===== src/rtl/alu_unit_if.sv =====
// alu_unit_if: operand/opcode and result/flags bundle for the ALU
interface alu_unit_if;
    logic [31:0] A;
    logic [31:0] B;
    logic [3:0]  INST;
    logic [31:0] Z;
    logic [3:0]  FLAGS;

    modport master (output A, output B, output INST, input Z, input FLAGS);
    modport slave  (input A, input B, input INST, output Z, output FLAGS);
endinterface


===== src/rtl/alu_unit.sv =====
// alu_unit: 32-bit registered-input ALU with 16 opcodes and OVF/CARRY/ZERO flags
module alu_unit (
    input logic       CLOCK,
    input logic       RESET,
    alu_unit_if.slave bus
);
    logic [31:0] a_q, b_q, a_d, b_d;
    logic [3:0]  inst_q, inst_d;
    logic [31:0] x, y, z;
    logic        cin, arith;
    logic [32:0] sum;

    // next-state for the input registers: reset loads the A+B opcode with zero operands
    always_comb begin
        a_d    = RESET ? 32'h0 : bus.A;
        b_d    = RESET ? 32'h0 : bus.B;
        inst_d = RESET ? 4'h2 : bus.INST;
    end

    // capture operands and opcode every rising edge
    always_ff @(posedge CLOCK) begin
        a_q    <= a_d;
        b_q    <= b_d;
        inst_q <= inst_d;
    end

    // route operands into the single shared adder; logic ops bypass it
    always_comb begin
        x     = 32'h0;
        y     = 32'h0;
        cin   = 1'b0;
        arith = 1'b1;
        case (inst_q)
            4'h0: begin x = a_q; cin = 1'b1; end
            4'h1: begin x = a_q; y = 32'hFFFF_FFFF; end
            4'h2: begin x = a_q; y = b_q; end
            4'h3: begin x = a_q; y = ~b_q; cin = 1'b1; end
            4'h4: begin x = a_q[31] ? 32'h0 : a_q; y = a_q[31] ? ~a_q : 32'h0; cin = a_q[31]; end
            4'h5: begin y = ~a_q; cin = 1'b1; end
            4'h7: begin y = ~b_q; cin = 1'b1; end
            default: arith = 1'b0;
        endcase
        sum = {1'b0, x} + {1'b0, y} + {32'h0, cin};
    end

    // select the result and derive flags from the captured operands
    always_comb begin
        case (inst_q)
            4'h8:    z = a_q & b_q;
            4'h9:    z = a_q | b_q;
            4'hA:    z = a_q ^ b_q;
            4'hB:    z = ~b_q;
            4'hC:    z = a_q;
            4'hD:    z = ~a_q;
            4'hF:    z = 32'hFFFF_FFFF;
            default: z = arith ? sum[31:0] : 32'h0;
        endcase
        bus.Z        = z;
        bus.FLAGS[0] = arith & (x[31] == y[31]) & (z[31] != x[31]);
        bus.FLAGS[1] = arith & sum[32];
        bus.FLAGS[2] = (z == 32'h0);
        bus.FLAGS[3] = 1'b0;
    end
endmodule


===== src/flat_wrapper.sv =====
// flat-port wrapper written by rule: the top's interface ports become plain ports
module alu_unit_flat 
  (CLOCK, RESET, bus_A, bus_B, bus_INST, bus_Z, bus_FLAGS);
  alu_unit_if bus_i ();
  input logic CLOCK;
  input logic RESET;
  input wire logic [$bits(bus_i.A)-1:0] bus_A;
  input wire logic [$bits(bus_i.B)-1:0] bus_B;
  input wire logic [$bits(bus_i.INST)-1:0] bus_INST;
  output wire logic [$bits(bus_i.Z)-1:0] bus_Z;
  output wire logic [$bits(bus_i.FLAGS)-1:0] bus_FLAGS;
  assign bus_i.A = bus_A;
  assign bus_i.B = bus_B;
  assign bus_i.INST = bus_INST;
  assign bus_Z = bus_i.Z;
  assign bus_FLAGS = bus_i.FLAGS;
  alu_unit u_core (.CLOCK(CLOCK), .RESET(RESET), .bus(bus_i));
endmodule

===== config.mk =====
export PLATFORM = ihp-sg13g2
export DESIGN_NAME = alu_unit_flat
export DESIGN_NICKNAME = d
export VERILOG_FILES = /design/src/rtl/alu_unit_if.sv /design/src/rtl/alu_unit.sv /design/src/flat_wrapper.sv
export SDC_FILE = /design/constraint.sdc
export NUM_CORES = 1
export LEC_CHECK = 0
export ABC_CLOCK_PERIOD_IN_PS = 6300
export BUFFER_PORTS_ARGS = -buffer_cell sg13g2_buf_2
export CAP_MARGIN = 15
export CORE_MARGIN = 24
export CORE_UTILIZATION = 26
export CTS_CLUSTER_DIAMETER = 50
export DETAILED_ROUTE_END_ITERATION = 7
export PLACE_DENSITY = 0.4
export SYNTH_ARGS = -nofsm -noshare
export SYNTH_HDL_FRONTEND = slang
export SYNTH_SLANG_ARGS = --single-unit

===== constraint.sdc =====
create_clock -name CLOCK -period 6.3 [get_ports CLOCK]
set_input_delay 0.945 -clock CLOCK [delete_from_list [all_inputs] [get_ports CLOCK]]
set_output_delay 0.945 -clock CLOCK [all_outputs]
set_load 0.01 [all_outputs]

===== ihp-sg13g2_excerpts/config.mk =====
# Some lines of ihp-sg13g2/config.mk
# A value set with ?= is a default, which the design's own settings replace.
export DONT_USE_CELLS += \
sg13g2_lgcp_1 \
sg13g2_sighold \
sg13g2_slgcp_1 \
sg13g2_dfrbp_2
export IO_PLACER_V ?= Metal2
export IO_PLACER_H ?= Metal3
export MIN_ROUTING_LAYER    ?= Metal2
export MAX_ROUTING_LAYER    ?= Metal5

===== ihp-sg13g2_excerpts/tech.lef =====
# Some lines of ihp-sg13g2/lef/sg13g2_tech.lef
LAYER Metal1
  TYPE ROUTING ;
  DIRECTION HORIZONTAL ;
  PITCH 0.42 ;
  WIDTH 0.16 ;
END Metal1
LAYER Metal2
  TYPE ROUTING ;
  DIRECTION VERTICAL ;
  PITCH 0.48 ;
  WIDTH 0.20 ;
END Metal2
LAYER Metal3
  TYPE ROUTING ;
  DIRECTION HORIZONTAL ;
  PITCH 0.42 ;
  WIDTH 0.20 ;
END Metal3
LAYER Metal4
  TYPE ROUTING ;
  DIRECTION VERTICAL ;
  PITCH 0.48 ;
  WIDTH 0.20 ;
END Metal4
LAYER Metal5
  TYPE ROUTING ;
  DIRECTION HORIZONTAL ;
  PITCH 0.42 ;
  WIDTH 0.20 ;
END Metal5
# Some lines of ihp-sg13g2/lef/sg13g2_stdcell.lef
SITE CoreSite
  CLASS CORE ;
  SIZE 0.48 BY 3.78 ;
END CoreSite

===== ihp-sg13g2_excerpts/setRC.tcl =====
# Some lines of ihp-sg13g2/setRC.tcl
# kohm/um and pF/um, for estimates until the routed wires are extracted.
set_layer_rc -layer Metal2 -resistance 2.53519E-03 -capacitance 1.69121E-04
set_layer_rc -layer Metal3 -resistance 1.54329E-03 -capacitance 1.82832E-04
set_layer_rc -layer Metal4 -resistance 6.31424E-04 -capacitance 1.66454E-04
set_layer_rc -layer Metal5 -resistance 6.84051E-04 -capacitance 8.57431E-05
set_wire_rc -signal -resistance 2.07259E-03 -capacitance 1.73072E-04
set_wire_rc -clock -resistance 2.48603E-03 -capacitance 1.44812E-04

===== ihp-sg13g2_excerpts/cells.lib =====
/* Excerpt of the cell library that the flow read, with its values unchanged. It holds, for a
   selection of cell families, the type with the most total area after synthesis (run 1). It also
   covers part of the worst setup path after layout (run 1). Delay tables are given for some arcs of
   that path. Where several tables fit an arc's edges, the slowest sets its delay; tables that set
   no delay on this path are left out. Further tables are examples, with their first few index
   points only. Everything else is left out. */
/* ihp-sg13g2/lib/sg13g2_stdcell_typ_1p20V_25C.lib */
library (sg13g2_stdcell_typ_1p20V_25C) {
  delay_model : table_lookup;
  capacitive_load_unit (1,pf);
  leakage_power_unit : "1pW";
  time_unit : "1ns";
  voltage_unit : "1V";
  input_threshold_pct_fall : 50;
  input_threshold_pct_rise : 50;
  nom_temperature : 25;
  nom_voltage : 1.2;
  output_threshold_pct_fall : 50;
  output_threshold_pct_rise : 50;
  slew_lower_threshold_pct_fall : 20;
  slew_lower_threshold_pct_rise : 20;
  slew_upper_threshold_pct_fall : 80;
  slew_upper_threshold_pct_rise : 80;
  operating_conditions (sg13g2_stdcell_typ_1p20V_25C) {
    process : 1;
    temperature : 25;
    voltage : 1.2;
  }
  lu_table_template (TIMING_DELAY_7x7ds1) {
    variable_1 : input_net_transition;
    variable_2 : total_output_net_capacitance;
  }
  power_lut_template (passive_POWER_7x1ds1) {
    variable_1 : input_transition_time;
  }
  cell (sg13g2_a21o_1) {
    area : 12.7008;
    pin (X) {
      direction : "output";
      function : "((A1*A2)+B1)";
      timing () {
        related_pin : "A2";
        timing_sense : positive_unate;
        timing_type : combinational;
        when : "!B1";
        cell_fall (TIMING_DELAY_7x7ds1) {
          index_1 ("0.0186, 0.0966, 0.174, 0.3294, 0.6408, 1.263, 2.5074");
          index_2 ("0.001, 0.0234, 0.039, 0.0648, 0.108, 0.18, 0.3");
          values ( \
            "0.100553, 0.165033, 0.201213, 0.259171, 0.355489, 0.515701, 0.782203", \
            "0.131804, 0.196942, 0.23306, 0.291116, 0.387456, 0.548023, 0.814058", \
            "0.153553, 0.220067, 0.256482, 0.31468, 0.411171, 0.57123, 0.837844", \
            "0.18601, 0.25557, 0.292401, 0.350942, 0.447564, 0.607951, 0.87445", \
            "0.229472, 0.306266, 0.343796, 0.40263, 0.499519, 0.660145, 0.926723", \
            "0.282862, 0.371853, 0.412092, 0.472445, 0.56862, 0.728643, 0.996356", \
            "0.351107, 0.459021, 0.503041, 0.567354, 0.664991, 0.826321, 1.09324" \
          );
        }
      }
    }
    pin (A1) {
      direction : "input";
      capacitance : 0.00271758;
      rise_capacitance : 0.00270998;
      fall_capacitance : 0.00272519;
    }
    pin (A2) {
      direction : "input";
      capacitance : 0.00280734;
      rise_capacitance : 0.00285139;
      fall_capacitance : 0.00276328;
    }
    pin (B1) {
      direction : "input";
      capacitance : 0.00263163;
      rise_capacitance : 0.00269596;
      fall_capacitance : 0.00256731;
    }
  }
  cell (sg13g2_a21oi_1) {
    area : 9.072;
    cell_leakage_power : 114.477;
    pin (Y) {
      direction : "output";
      function : "!((A1*A2)+B1)";
    }
    pin (A1) {
      direction : "input";
      capacitance : 0.00301392;
      rise_capacitance : 0.00298592;
      fall_capacitance : 0.00304192;
    }
    pin (A2) {
      direction : "input";
      capacitance : 0.00304949;
      rise_capacitance : 0.00309582;
      fall_capacitance : 0.00300316;
    }
    pin (B1) {
      direction : "input";
      capacitance : 0.00287829;
      rise_capacitance : 0.0029488;
      fall_capacitance : 0.00280779;
    }
  }
  cell (sg13g2_and4_1) {
    area : 14.5152;
    pin (X) {
      direction : "output";
      function : "(A*B*C*D)";
      timing () {
        related_pin : "D";
        timing_sense : positive_unate;
        timing_type : combinational;
        cell_rise (TIMING_DELAY_7x7ds1) {
          index_1 ("0.0186, 0.0966, 0.174, 0.3294, 0.6408, 1.263, 2.5074");
          index_2 ("0.001, 0.0234, 0.039, 0.0648, 0.108, 0.18, 0.3");
          values ( \
            "0.139669, 0.222515, 0.268042, 0.340424, 0.460277, 0.659686, 0.992166", \
            "0.167619, 0.250848, 0.296248, 0.368772, 0.488779, 0.688332, 1.02136", \
            "0.188147, 0.272422, 0.317811, 0.390374, 0.51056, 0.710065, 1.04319", \
            "0.219707, 0.306693, 0.352879, 0.425586, 0.545731, 0.74549, 1.07782", \
            "0.266848, 0.358678, 0.406037, 0.478739, 0.599117, 0.799065, 1.13135", \
            "0.328531, 0.433812, 0.482444, 0.556144, 0.67682, 0.876498, 1.209", \
            "0.406744, 0.535035, 0.590055, 0.667628, 0.790693, 0.991839, 1.32368" \
          );
        }
      }
    }
    pin (A) {
      direction : "input";
      capacitance : 0.00236977;
      rise_capacitance : 0.0023564;
      fall_capacitance : 0.00238314;
    }
    pin (B) {
      direction : "input";
      capacitance : 0.00249579;
      rise_capacitance : 0.00253026;
      fall_capacitance : 0.00246131;
    }
    pin (C) {
      direction : "input";
      capacitance : 0.00249119;
      rise_capacitance : 0.00253497;
      fall_capacitance : 0.00244741;
    }
    pin (D) {
      direction : "input";
      capacitance : 0.00249915;
      rise_capacitance : 0.00255237;
      fall_capacitance : 0.00244592;
    }
  }
  cell (sg13g2_buf_1) {
    area : 7.2576;
    cell_leakage_power : 110.317;
    pin (X) {
      direction : "output";
      function : "A";
    }
    pin (A) {
      direction : "input";
      capacitance : 0.00226339;
      rise_capacitance : 0.00229273;
      fall_capacitance : 0.00223405;
    }
  }
  cell (sg13g2_dfrbpq_1) {
    area : 48.9888;
    cell_leakage_power : 510.516;
    pin (Q) {
      direction : "output";
      function : "IQ";
    }
    pin (CLK) {
      direction : "input";
      capacitance : 0.00276968;
      rise_capacitance : 0.00296935;
      fall_capacitance : 0.00253673;
      internal_power () {
        rise_power (passive_POWER_7x1ds1) {
          index_1 ("0.0186, 0.0966, 0.174");
          values ( \
            "0.0110468, 0.0106605, 0.0106869" \
          );
        }
      }
    }
    pin (D) {
      direction : "input";
      capacitance : 0.00141962;
      rise_capacitance : 0.00140953;
      fall_capacitance : 0.00142972;
    }
    pin (RESET_B) {
      direction : "input";
      capacitance : 0.00508666;
      rise_capacitance : 0.00509659;
      fall_capacitance : 0.00507838;
    }
    ff (IQ,IQN) {
      clear : "RESET_B'";
      clocked_on : "CLK";
      next_state : "D";
    }
  }
  cell (sg13g2_o21ai_1) {
    area : 9.072;
    cell_leakage_power : 126.64;
    pin (Y) {
      direction : "output";
      function : "!((A1+A2)*B1)";
    }
    pin (A1) {
      direction : "input";
      capacitance : 0.00337155;
      rise_capacitance : 0.00346418;
      fall_capacitance : 0.00327892;
    }
    pin (A2) {
      direction : "input";
      capacitance : 0.0033406;
      rise_capacitance : 0.00352754;
      fall_capacitance : 0.00315366;
    }
    pin (B1) {
      direction : "input";
      capacitance : 0.00320963;
      rise_capacitance : 0.00329962;
      fall_capacitance : 0.00311964;
    }
  }
}

# Cells and area after synthesis (run 1), for the excerpt's cell types
[synth_cell_usage]
columns = ["lib_cell", "n", "area_um2"]
rows = [
  ["dfrbpq_1", 68, 3331.2],
  ["o21ai_1", 156, 1415.2],
  ["a21oi_1", 142, 1288.2],
  ["buf_1", 136, 987.0],
  ["a21o_1", 29, 368.3],
  ["and4_1", 15, 217.7],
  ["other types (34)", 835, 8333.4],
  ["all cells", 1381, 15941.1],
]

# Cell delays on the worst setup path of the routed design (run 1)
# Loads are pin plus wire capacitance. Wire resistance can move a delay away from a plain table lookup.
[layout_path_start]
path_type = "reg2out"
launch_clk_at_ns = 0.2966
[layout_arcs]
columns = ["lib_cell", "pins", "edges", "wire_delay_in_ns", "input_slew_ns", "fanout", "load_cap_pF", "arc_delay_ns"]
rows = [
  ["dfrbpq_1", "CLK->Q", "rise->rise", 0.0000, 0.0272, 2, 0.0094, 0.1850],
  ["buf_1", "A->X", "rise->rise", 0.0000, 0.0479, 8, 0.0408, 0.1763],
  ["buf_1", "A->X", "rise->rise", 0.0009, 0.1715, 6, 0.0239, 0.1712],
  ["buf_1", "A->X", "rise->rise", 0.0002, 0.1042, 7, 0.0285, 0.1653],
  ["nor2b_1", "B_N->Y", "rise->rise", 0.0003, 0.1221, 5, 0.0274, 0.2669],
  ["buf_1", "A->X", "rise->rise", 0.0002, 0.2382, 6, 0.0302, 0.2026],
  ["o21ai_1", "B1->Y", "rise->fall", 0.0005, 0.1299, 4, 0.0162, 0.1399],
  ["a221oi_1", "B1->Y", "fall->rise", 0.0002, 0.1325, 4, 0.0175, 0.2830],
  ["a221oi_1", "C1->Y", "rise->fall", 0.0003, 0.2864, 3, 0.0196, 0.1761],
  ["nor4_2", "D->Y", "fall->rise", 0.0003, 0.1682, 2, 0.0094, 0.1557],
  ["o21ai_1", "A1->Y", "rise->fall", 0.0001, 0.1522, 1, 0.0035, 0.0976],
  ["a221oi_1", "B1->Y", "fall->rise", 0.0000, 0.0545, 5, 0.0268, 0.3400],
  ["buf_1", "A->X", "rise->rise", 0.0008, 0.3869, 7, 0.0281, 0.2243],
  ["o21ai_1", "A1->Y", "rise->fall", 0.0002, 0.1227, 2, 0.0084, 0.1146],
  ["a21o_1", "A2->X", "fall->fall", 0.0001, 0.0754, 2, 0.0078, 0.1429],
  ["a221oi_1", "A1->Y", "fall->rise", 0.0001, 0.0414, 1, 0.0077, 0.1749],
  ["and4_1", "D->X", "rise->rise", 0.0001, 0.1612, 1, 0.0038, 0.1953],
  ["nand4_1", "B->Y", "rise->fall", 0.0000, 0.0429, 1, 0.0124, 0.1707],
  ["nor4_2", "C->Y", "fall->rise", 0.0003, 0.1794, 1, 0.0052, 0.1578],
  ["buf_2", "A->X", "rise->rise", 0.0000, 0.1200, 1, 0.0128, 0.1192],
]
[layout_capture]
t_arrival_ns = 3.9606
required_ns = 5.3550
setup_slack_ns = 1.3944

==> results of run 1 <==
==> power by group through the flow <==
stage / clock network (mW) / logic [mW] / registers, mW
final: 0.548 / 0.388 / 0.631
after global routing: 0.580 / 0.435 / 0.634
after CTS: 0.560 / 0.390 / 0.631
after detailed placement: 0 / 0.389 / 0.636
after global placement: 0 / 0.391 / 0.636
after floorplan: 0 / 0.288 / 0.612
==> sequential cells by signal, indices dropped and copies added, names as in the netlist <==
name,cells
u_core.inst_q,4
u_core.a_q,32
u_core.b_q,32
==> critical path, cell delays in order, from the launching register on <==
cell and delay (ns):
dfrbpq_1 0.18, buf_1 0.18, buf_1 0.17, buf_1 0.17
nor2b_1 0.27, buf_1 0.20, o21ai_1 0.14, a221oi_1 0.28
a221oi_1 0.18, nor4_2 0.16, o21ai_1 0.10, a221oi_1 0.34
buf_1 0.22, o21ai_1 0.11, a21o_1 0.14, a221oi_1 0.17
and4_1 0.20, nand4_1 0.17, nor4_2 0.16, buf_2 0.12
==> stage by stage <==
| stage | cells | worst slack, ns | util | hold slack (ns) |
|---|---|---|---|---|
| final | 1549 | 1.39 | 0.296 | 0.790 |
| after global routing | 1549 | 0.862 | 0.296 | 0.741 |
| after CTS | 1549 | 1.33 | 0.296 | 0.746 |
| after detailed placement | 1520 | 1.68 | 0.283 | 1.10 |
| after global placement | 1520 | 1.67 | 0.283 | 1.10 |
| after floorplan | 1448 | 2.94 | - | 1.04 |
==> layout make-up <==
cell class / instances / area share
multi-input cells: 1091 / 0.612
clock inverters: 12 / 0.00369
clock buffers: 17 / 0.0423
flip-flops and latches: 68 / 0.188
repair buffers: 247 / 0.112
inverters: 45 / 0.0139
tie cells: 69 / 0.0283
==> metal layers <==
layer	part of all wire	GRT usage	up-vias
Metal1	-	-	5173
Metal2	0.44	0.141	4619
Metal3	0.55	0.143	108
Metal4	0.0089	0.000193	0
Metal5	0	0	-
==> path summary, 6_finish.rpt <==
| path | from | endpoint | slack (ns) | depth (start not counted) |
|---|---|---|---|---|
| worst max-delay path | u_core.inst_q[0] | bus_FLAGS[2] | 1.39 | 19 |
| worst min-delay path | bus_A[7] | u_core.a_q[7] | 0.79 | 2 |
==> kinds of logic after synthesis <==
kind of cell,Yosys count,synth area share
AOI/OAI and AO/OA,427,0.272
xor gates and xnor gates,28,0.0255
buffers and inverters,220,0.111
DFF,68,0.209
muxes,23,0.0262
other,2,0.000911
and+or+nand+nor,613,0.356
==> layout by cell type (no fill, tap or decap), types with 56 or more instances in the layout <==
master    count
dfrbpq_1     68
nor2b_1     106
tiehi        68
inv_1        56
nand3_1      56
o21ai_1     156
a21oi_1     142
nor2_1      101
nand2_1      91
buf_1       142
buf_2       105
==> reports/qor.txt, run 1 <==
Layout net count: 1609
CP Data Arrival Time: 3.96 ns
Vias: 9900
RePlAce Congestion: 0.484
Most frequent cell after synthesis: o21ai_1
Root buffer cell: buf_8
Total CTS buffers: 17
PwrDens: 88.4 nW/um^2
Worst hold path class: in -> reg
Max Cap Violations: 0
Final period utilization: 0.779
Worst EP required: 5.35 ns
Detail Route Antenna Nets: 0
Initial DRC count: 553
Final cell area excluding filler cells: 17700 sq um
Routed WL per cell: 31.3 microns
Fraction of layout cells with a size suffix above 1: 0.0884
Core Region: 59800 sq um
Top-area cell type share of the netlist area: 0.209
Total gr overflow: 0
Endpoints failing hold: 0
P_leak: 2660 nW
Sequential Power Share: 0.403
Hpwl dp: 41400 microns
Logic pwr share: 0.248
DRC Markers: 0
RSZ-0062 raised after global routing: false
Starting Density: 0.267
Clock Tree Buf Depth: 2
Slew Limit Fails: 0
IO buf count: 104
Peak Freq: 204 MHz
Setup bufs post-CTS: 0
Metal2 wire length: 21200 microns
Hold buffer count at cts: 0
Sequential area share after synthesis: 0.209
H-tree levels: 4
Die span in x: 296 microns
#FFs+latches synth: 68
FILL cells: 4287
Cell variety after synth: 40
# rows: 64
Top cells by area, synth: dfrbpq_1 (21%), o21ai_1 (8.9%), a21oi_1 (8.1%)
# IOs: 106
Rel. slew slack: 0.696
Drt total wl: 48400 microns
WL Metal3: 26800 microns
Min Tclk post-route: 4.91 ns
Worst Tran Pin Value: 0.762 ns
Status: finished with violations
Die Span Y: 296 microns
Worst IR Drop VDD: 975 uV
Register area: 3330 sq um
Tot Pwr: 1.57 mW
Die area: 87400 sq um
Crit Path Class: reg -> out
Placed cell area: 16900 sq um
CTS tree: done
Tapcells: 0
Largest net degree at the start of global routing: 17
Yosys warning count: 1
Net Sw Power: 419 uW
Leading area contributor after synthesis: dfrbpq_1
Pins over their fanout limit: 1
Clk slew on worst S/H paths: 0.03 ns
Gr usage total: 0.0713
Kind of end point of the critical path: output pin
Area of the multi-input gates: 10800 sq um
Endpoints failing setup: 0
Metal4 WL post-DR: 429 microns
Top cells by count, synth: o21ai_1 (156), a21oi_1 (142), buf_1 (136), nor2b_1 (106), nor2_1 (101)
Initial antenna violation count: 0
First-pass GRT wire length: 72300 microns
Synth Instances: 1381
Internal: 1.14 mW
Critical Path Fanout Max: 8
Drt pass-1 iters: 4
Area growth syn-to-layout: 11.1%
Post-DR vias/cell: 6.39
Cells resized by post-CTS repair: 0
Diode count: 0
Switch share: 0.267
Vias in the first global route: 10400
Post-synth top flop: dfrbpq_1
CP startpoint kind: flop
Setup_tns: 0 ns
CTS sink count: 68
Failing checks: max-fanout violations
Post-Syn Area: 15900 sq um
Clock power frac: 0.350
Syn avg cell area: 11.5 sq um
Note: power is estimated with default switching activity, not from simulation.
==> run 2, diff against run 1 <==
--- a/config.mk
+++ b/config.mk
@@ -5,7 +5,7 @@
 export SDC_FILE = /design/constraint.sdc
 export NUM_CORES = 1
 export LEC_CHECK = 0
-export ABC_CLOCK_PERIOD_IN_PS = 6300
+export ABC_CLOCK_PERIOD_IN_PS = 4700
 export BUFFER_PORTS_ARGS = -buffer_cell sg13g2_buf_2
 export CAP_MARGIN = 15
 export CORE_MARGIN = 24
==> constraint.sdc (replaced) <==
create_clock -name CLOCK -period 4.7 [get_ports CLOCK]
set_input_delay 0.705 -clock CLOCK [delete_from_list [all_inputs] [get_ports CLOCK]]
set_output_delay 0.705 -clock CLOCK [all_outputs]
set_load 0.01 [all_outputs]
==> run 2 against run 1 <==
The run still ends with max-fanout violations unresolved. Setup slack lost 1.0 ns. Wire length grew 0.78%. Combinational power grew 35%. Total power grew 34%. Critical endpoint unchanged.
==> reports/qor.txt, run 2 (same netlist as run 1, synthesis figures left out) <==
Hpwl dp: 41500 microns
RePlAce Congestion: 0.490
Routed WL per cell: 31.4 microns
Largest net degree at the start of global routing: 17
Die Span Y: 296 microns
Crit Path Class: reg -> out
Rel. slew slack: 0.807
DRC Markers: 0
FILL cells: 4209
Failing checks: max-fanout violations
Sequential Power Share: 0.404
Core Region: 59800 sq um
Status: finished with violations
Fraction of layout cells with a size suffix above 1: 0.0932
RSZ-0062 raised after global routing: false
IO buf count: 104
Drt total wl: 48800 microns
Total CTS buffers: 17
Layout net count: 1615
PwrDens: 118 nW/um^2
Endpoints failing hold: 0
Initial DRC count: 425
Clk slew on worst S/H paths: 0.03 ns
Die area: 87400 sq um
Commonest non-fill, non-tap cell in the layout: o21ai_1
P_leak: 2680 nW
Logic pwr share: 0.249
Utilization after layout: 0.297
Worst EP required: 3.99 ns
CP startpoint kind: flop
Clock power frac: 0.347
Diode count: 0
Final cell area excluding filler cells: 17800 sq um
Die span in x: 296 microns
H-tree levels: 4
Total gr overflow: 0
Max Cap Violations: 0
CTS sink count: 68
Vias: 10000
Net Sw Power: 558 uW
Slew Limit Fails: 0
Drt pass-1 iters: 5
CTS tree: done
Starting Density: 0.267
# rows: 64
Clock Tree Buf Depth: 2
Most frequent cells in the layout: o21ai_1 (156), a21oi_1 (142), buf_1 (142), buf_2 (110), nor2b_1 (106)
Internal: 1.54 mW
Tapcells: 0
Kind of end point of the critical path: output pin
Vias in the first global route: 10500
Detail Route Antenna Nets: 0
Worst IR Drop VDD: 1900 uV
Peak Freq: 231 MHz
First-pass GRT wire length: 72500 microns
Min Tclk post-route: 4.33 ns
CP Data Arrival Time: 3.63 ns
Worst hold path class: in -> reg
Endpoints failing setup: 0
Placed cell area: 16900 sq um
Initial antenna violation count: 0
Pins over their fanout limit: 1
# IOs: 106
Switch share: 0.266
Area growth syn-to-layout: 11.5%
Gr usage total: 0.0717
Critical Path Fanout Max: 8
Setup_tns: 0 ns
Final period utilization: 0.922
Post-DR vias/cell: 6.46
Root buffer cell: buf_8
Worst Tran Pin Value: 0.484 ns
Top flop regs: u_core.a_q x32, u_core.b_q x32, u_core.inst_q x4
[run 2: cell count changes in the layout (fill, tap and decap cells not counted), sizes merged]
cell | before | now
buf | 264 | 270
[run 2: path summary, 6_finish.rpt]
check                   startpoint            end  slack [ns]  cells past startpoint
hold / removal            bus_A[3]  u_core.a_q[3]        0.55                      2
setup / recovery  u_core.inst_q[1]   bus_FLAGS[2]        0.37                     19
[run 2: timing repair]
| action | 4_1_cts | 5_1_grt |
|---|---|---|
| setup buffers | 0 | 4 |
| hold buffers | 0 | 0 |
| setup endpoints to repair | 0 | 2 |
| gates resized for setup | 0 | 4 |
[run 2: metrics by stage]
step / instances / hold slack (ns) / total power [mW] / setup slack, ns
6_report: 1555 / 0.551 / 2.10 / 0.367
5_1_grt: 1555 / 0.497 / 2.21 / 0.00697
3_5_place_dp: 1522 / 0.858 / 1.37 / 0.503
3_3_place_gp: 1522 / 0.859 / 1.37 / 0.544
4_1_cts: 1551 / 0.505 / 2.12 / 0.165
2_1_floorplan: 1448 / 0.795 / 1.21 / 1.58
[run 2: final cells by class]
type                            count  area (sq um)  area share
Clock buffer                       17           749      0.0422
Multi-Input combinational cell   1091         10800       0.610
Sequential cell                    68          3330       0.187
Inverter                           45           247      0.0139
Timing Repair Buffer              253          2040       0.115
Clock inverter                     12          65.3     0.00367
Tie cell                           69           501      0.0282
[run 2: power groups by stage]
stage | clock (mW) | combinational [mW] | sequential [mW]
2_1_floorplan | 0 | 0.386 | 0.820
3_3_place_gp | 0 | 0.522 | 0.852
3_5_place_dp | 0 | 0.521 | 0.852
4_1_cts | 0.747 | 0.524 | 0.846
5_1_grt | 0.774 | 0.585 | 0.850
6_report | 0.728 | 0.522 | 0.846
[run 2: metal layers]
metal   vias to the layer above  global-route usage  routed length, microns
Metal5                        -                   0                      55
Metal4                        4                   0                     868
Metal3                      158               0.144                   27000
Metal2                     4700               0.141                   20900
Metal1                     5179                   -                       -
[run 2: worst max-delay path: stages, from the launching register on]
cell      delay, ns
dfrbpq_1       0.25
buf_1          0.17
buf_2          0.15
or4_1          0.31
nand2_2        0.11
buf_2          0.17
buf_2          0.16
buf_1          0.20
nand2_1        0.09
mux2_1         0.15
and2_1         0.12
a221oi_1       0.15
nor3_1         0.08
a21o_1         0.15
a221oi_1       0.26
nor2_1         0.10
nor3_2         0.24
nand4_1        0.18
nor4_2         0.16
buf_2          0.12
==> run 3, diff against run 2 <==
--- a/config.mk
+++ b/config.mk
@@ -5,14 +5,14 @@
 export SDC_FILE = /design/constraint.sdc
 export NUM_CORES = 1
 export LEC_CHECK = 0
-export ABC_CLOCK_PERIOD_IN_PS = 4700
+export ABC_AREA = 1
 export BUFFER_PORTS_ARGS = -buffer_cell sg13g2_buf_2
 export CAP_MARGIN = 15
 export CORE_MARGIN = 24
 export CORE_UTILIZATION = 26
 export CTS_CLUSTER_DIAMETER = 50
 export DETAILED_ROUTE_END_ITERATION = 7
-export PLACE_DENSITY = 0.4
+export PLACE_DENSITY = 0.41
 export SYNTH_ARGS = -nofsm -noshare
 export SYNTH_HDL_FRONTEND = slang
 export SYNTH_SLANG_ARGS = --single-unit
==> run 3 against run 2 <==
Largest cell class unchanged. Worst hold slack got worse by 0.013 ns. Setup slack gained 0.020 ns. The run still ends with max-fanout violations unresolved. Flip-flop and latch count is the same. Clock-buffer cell count stayed put.
==> reports/qor.txt, run 3 <==
Status: finished with violations
Failing checks: max-fanout violations
Worst IR Drop VDD: 2440 uV
Clock power frac: 0.394
Top delay family on crit path: simple AND/OR/NAND/NOR gates
Min Tclk post-route: 4.31 ns
Diode count: 0
Hold path endpoint: u_core.a_q[23]
Die Span Y: 255 microns
Most frequent cells in the layout: inv_1 (143), nor2_1 (133), buf_2 (106), a21oi_1 (97), o21ai_1 (96)
Clk slew on worst S/H paths: 0.03 ns
# rows: 54
Most common cell type on the critical path: nand2_2
First-pass GRT wire length: 46400 microns
Initial DRC count: 282
CP startpoint kind: flop
Final period utilization: 0.918
Final WS setup: 0.387 ns
Top layer in use: Metal5
Top cells by count, synth: nor2_1 (136), inv_1 (131), a21oi_1 (97), o21ai_1 (96)
CTS tree: done
RePlAce Congestion: 0.488
Die area: 65000 sq um
DRC Markers: 0
Max Cap Violations: 0
Worst path slowest cell: dfrbpq_2
WL Metal3: 14100 microns
Most frequent cell after synthesis: nor2_1
Sequential Power Share: 0.439
Worst hold path class: in -> reg
Syn avg cell area: 11.3 sq um
Core Region: 42200 sq um
Worst Tran Pin Value: 0.545 ns
Fraction of layout cells with a size suffix above 1: 0.162
Clock Tree Buf Depth: 2
Hpwl dp: 25400 microns
Synth Instances: 983
Top flop regs: u_core.a_q x32, u_core.b_q x32, u_core.inst_q x4
IO buf count: 104
RSZ-0062 raised after global routing: true
Post-DR vias/cell: 5.62
Final cell area excluding filler cells: 13600 sq um
Post-Syn Area: 11100 sq um
CP peak stage delay: 0.20 ns
Starting Density: 0.264
Metal2 wire length: 16200 microns
Hold Crit Start: bus_A[23]
Worst Path Buf+Inv: 2
Tapcells: 0
Peak Freq: 232 MHz
Placed cell area: 12600 sq um
CTS sink count: 68
PwrDens: 139 nW/um^2
Die span in x: 255 microns
Layout net count: 1269
# IOs: 106
P_leak: 1820 nW
Endpoints failing hold: 0
Top cells by area, synth: dfrbpq_1 (30%), nor2_1 (8.9%), a21oi_1 (7.9%)
Kind of end point of the critical path: output pin
Internal: 1.45 mW
Metal4 WL post-DR: 1040 microns
Top-area cell type share of the netlist area: 0.299
Logic pwr share: 0.168
Worst EP required: 3.99 ns
Total gr overflow: 0
Cell variety after synth: 35
Crit path from: u_core.inst_q[2]
#FFs+latches synth: 68
Tot Pwr: 1.90 mW
Drt total wl: 31300 microns
Slew Limit Fails: 0
Critical Path Fanout Max: 6
Root buffer cell: buf_8
Total CTS buffers: 17
Vias: 6795
Vias in the first global route: 6884
Post-synth top flop: dfrbpq_1
Largest net degree at the start of global routing: 17
Dpl ws: 0.493 ns
Switch share: 0.231
Endpoints failing setup: 0
Detail Route Antenna Nets: 0
Rel. slew slack: 0.783
Gr usage total: 0.0634
Yosys warning count: 1
Sequential area share after synthesis: 0.299
Crit Path Class: reg -> out
Worst hold slack: 0.538 ns
Initial antenna violation count: 0
Area growth syn-to-layout: 22.1%
Drt pass-1 iters: 4
Hold buffer count at cts: 0
Setup_tns: 0 ns
Net Sw Power: 439 uW
Hold path depth: 2
Commonest non-fill, non-tap cell in the layout: inv_1
H-tree levels: 4
CP Data Arrival Time: 3.61 ns
Routed WL per cell: 25.9 microns
Leading area contributor after synthesis: dfrbpq_1
Pins over their fanout limit: 1
## run 3: cell count changes in the layout (fill, tap and decap cells not counted), sizes merged, moves of 29 or more
cell	change
and2	-29
o21ai	-60
nor3	-34
buf	-78
a21oi	-45
nor2	+37
nand2	+38
inv	+90
a221oi	-30
## run 3: power by group through the flow
| stage | clock network (mW) | logic (mW) | registers (mW) |
|---|---|---|---|
| floorplan | 0 | 0.204 | 0.828 |
| global placement | 0 | 0.321 | 0.838 |
| detailed placement | 0 | 0.317 | 0.838 |
| CTS | 0.769 | 0.318 | 0.831 |
| global route | 0.804 | 0.360 | 0.834 |
| finish | 0.747 | 0.318 | 0.831 |
## run 3: final cells by class
type                            instances  area (sq um)
Inverter                              135           742
Tie cell                               69           501
Timing Repair Buffer                  175          1460
Sequential cell                        68          3340
Clock inverter                         12          65.3
Multi-Input combinational cell        733          6740
Clock buffer                           17           749
Fill cell                            2992         28600
## run 3: cell families (layout without fill, tap and decap cells)
| group | count (synthesis) | after routing | synth area share |
|---|---|---|---|
| flops | 68 | 68 | 0.299 |
| simple gates | 472 | 472 | 0.365 |
| buf+inv | 180 | 339 | 0.0991 |
| compound gates | 244 | 244 | 0.213 |
| xor+xnor | 17 | 17 | 0.0222 |
| other cells | 2 | 69 | 0.00130 |
## run 3: per-layer routing
layer   vias up  track usage
Metal1     3628            -
Metal2     3019        0.152
Metal3      143        0.105
Metal4        5      0.00100
Metal5        -            0
## run 3: worst max path at each step
stage	endpoint	depth (start not counted)
6_report	bus_FLAGS[2]	39
5_1_grt	bus_FLAGS[2]	40
4_1_cts	bus_FLAGS[2]	36
3_5_place_dp	bus_FLAGS[2]	36
3_3_place_gp	bus_FLAGS[2]	38
2_1_floorplan	bus_FLAGS[2]	37
## run 3: what timing repair did
action	CTS	global route
endpoints found under the setup margin	0	1
resized for setup	0	12
setup buffers	0	10
## run 3: stage by stage
step                      instances   util
after floorplan                1050      -
after global placement         1170  0.299
after detailed placement       1170  0.299
after CTS                      1199  0.319
after global routing           1209  0.322
final                          1209  0.322
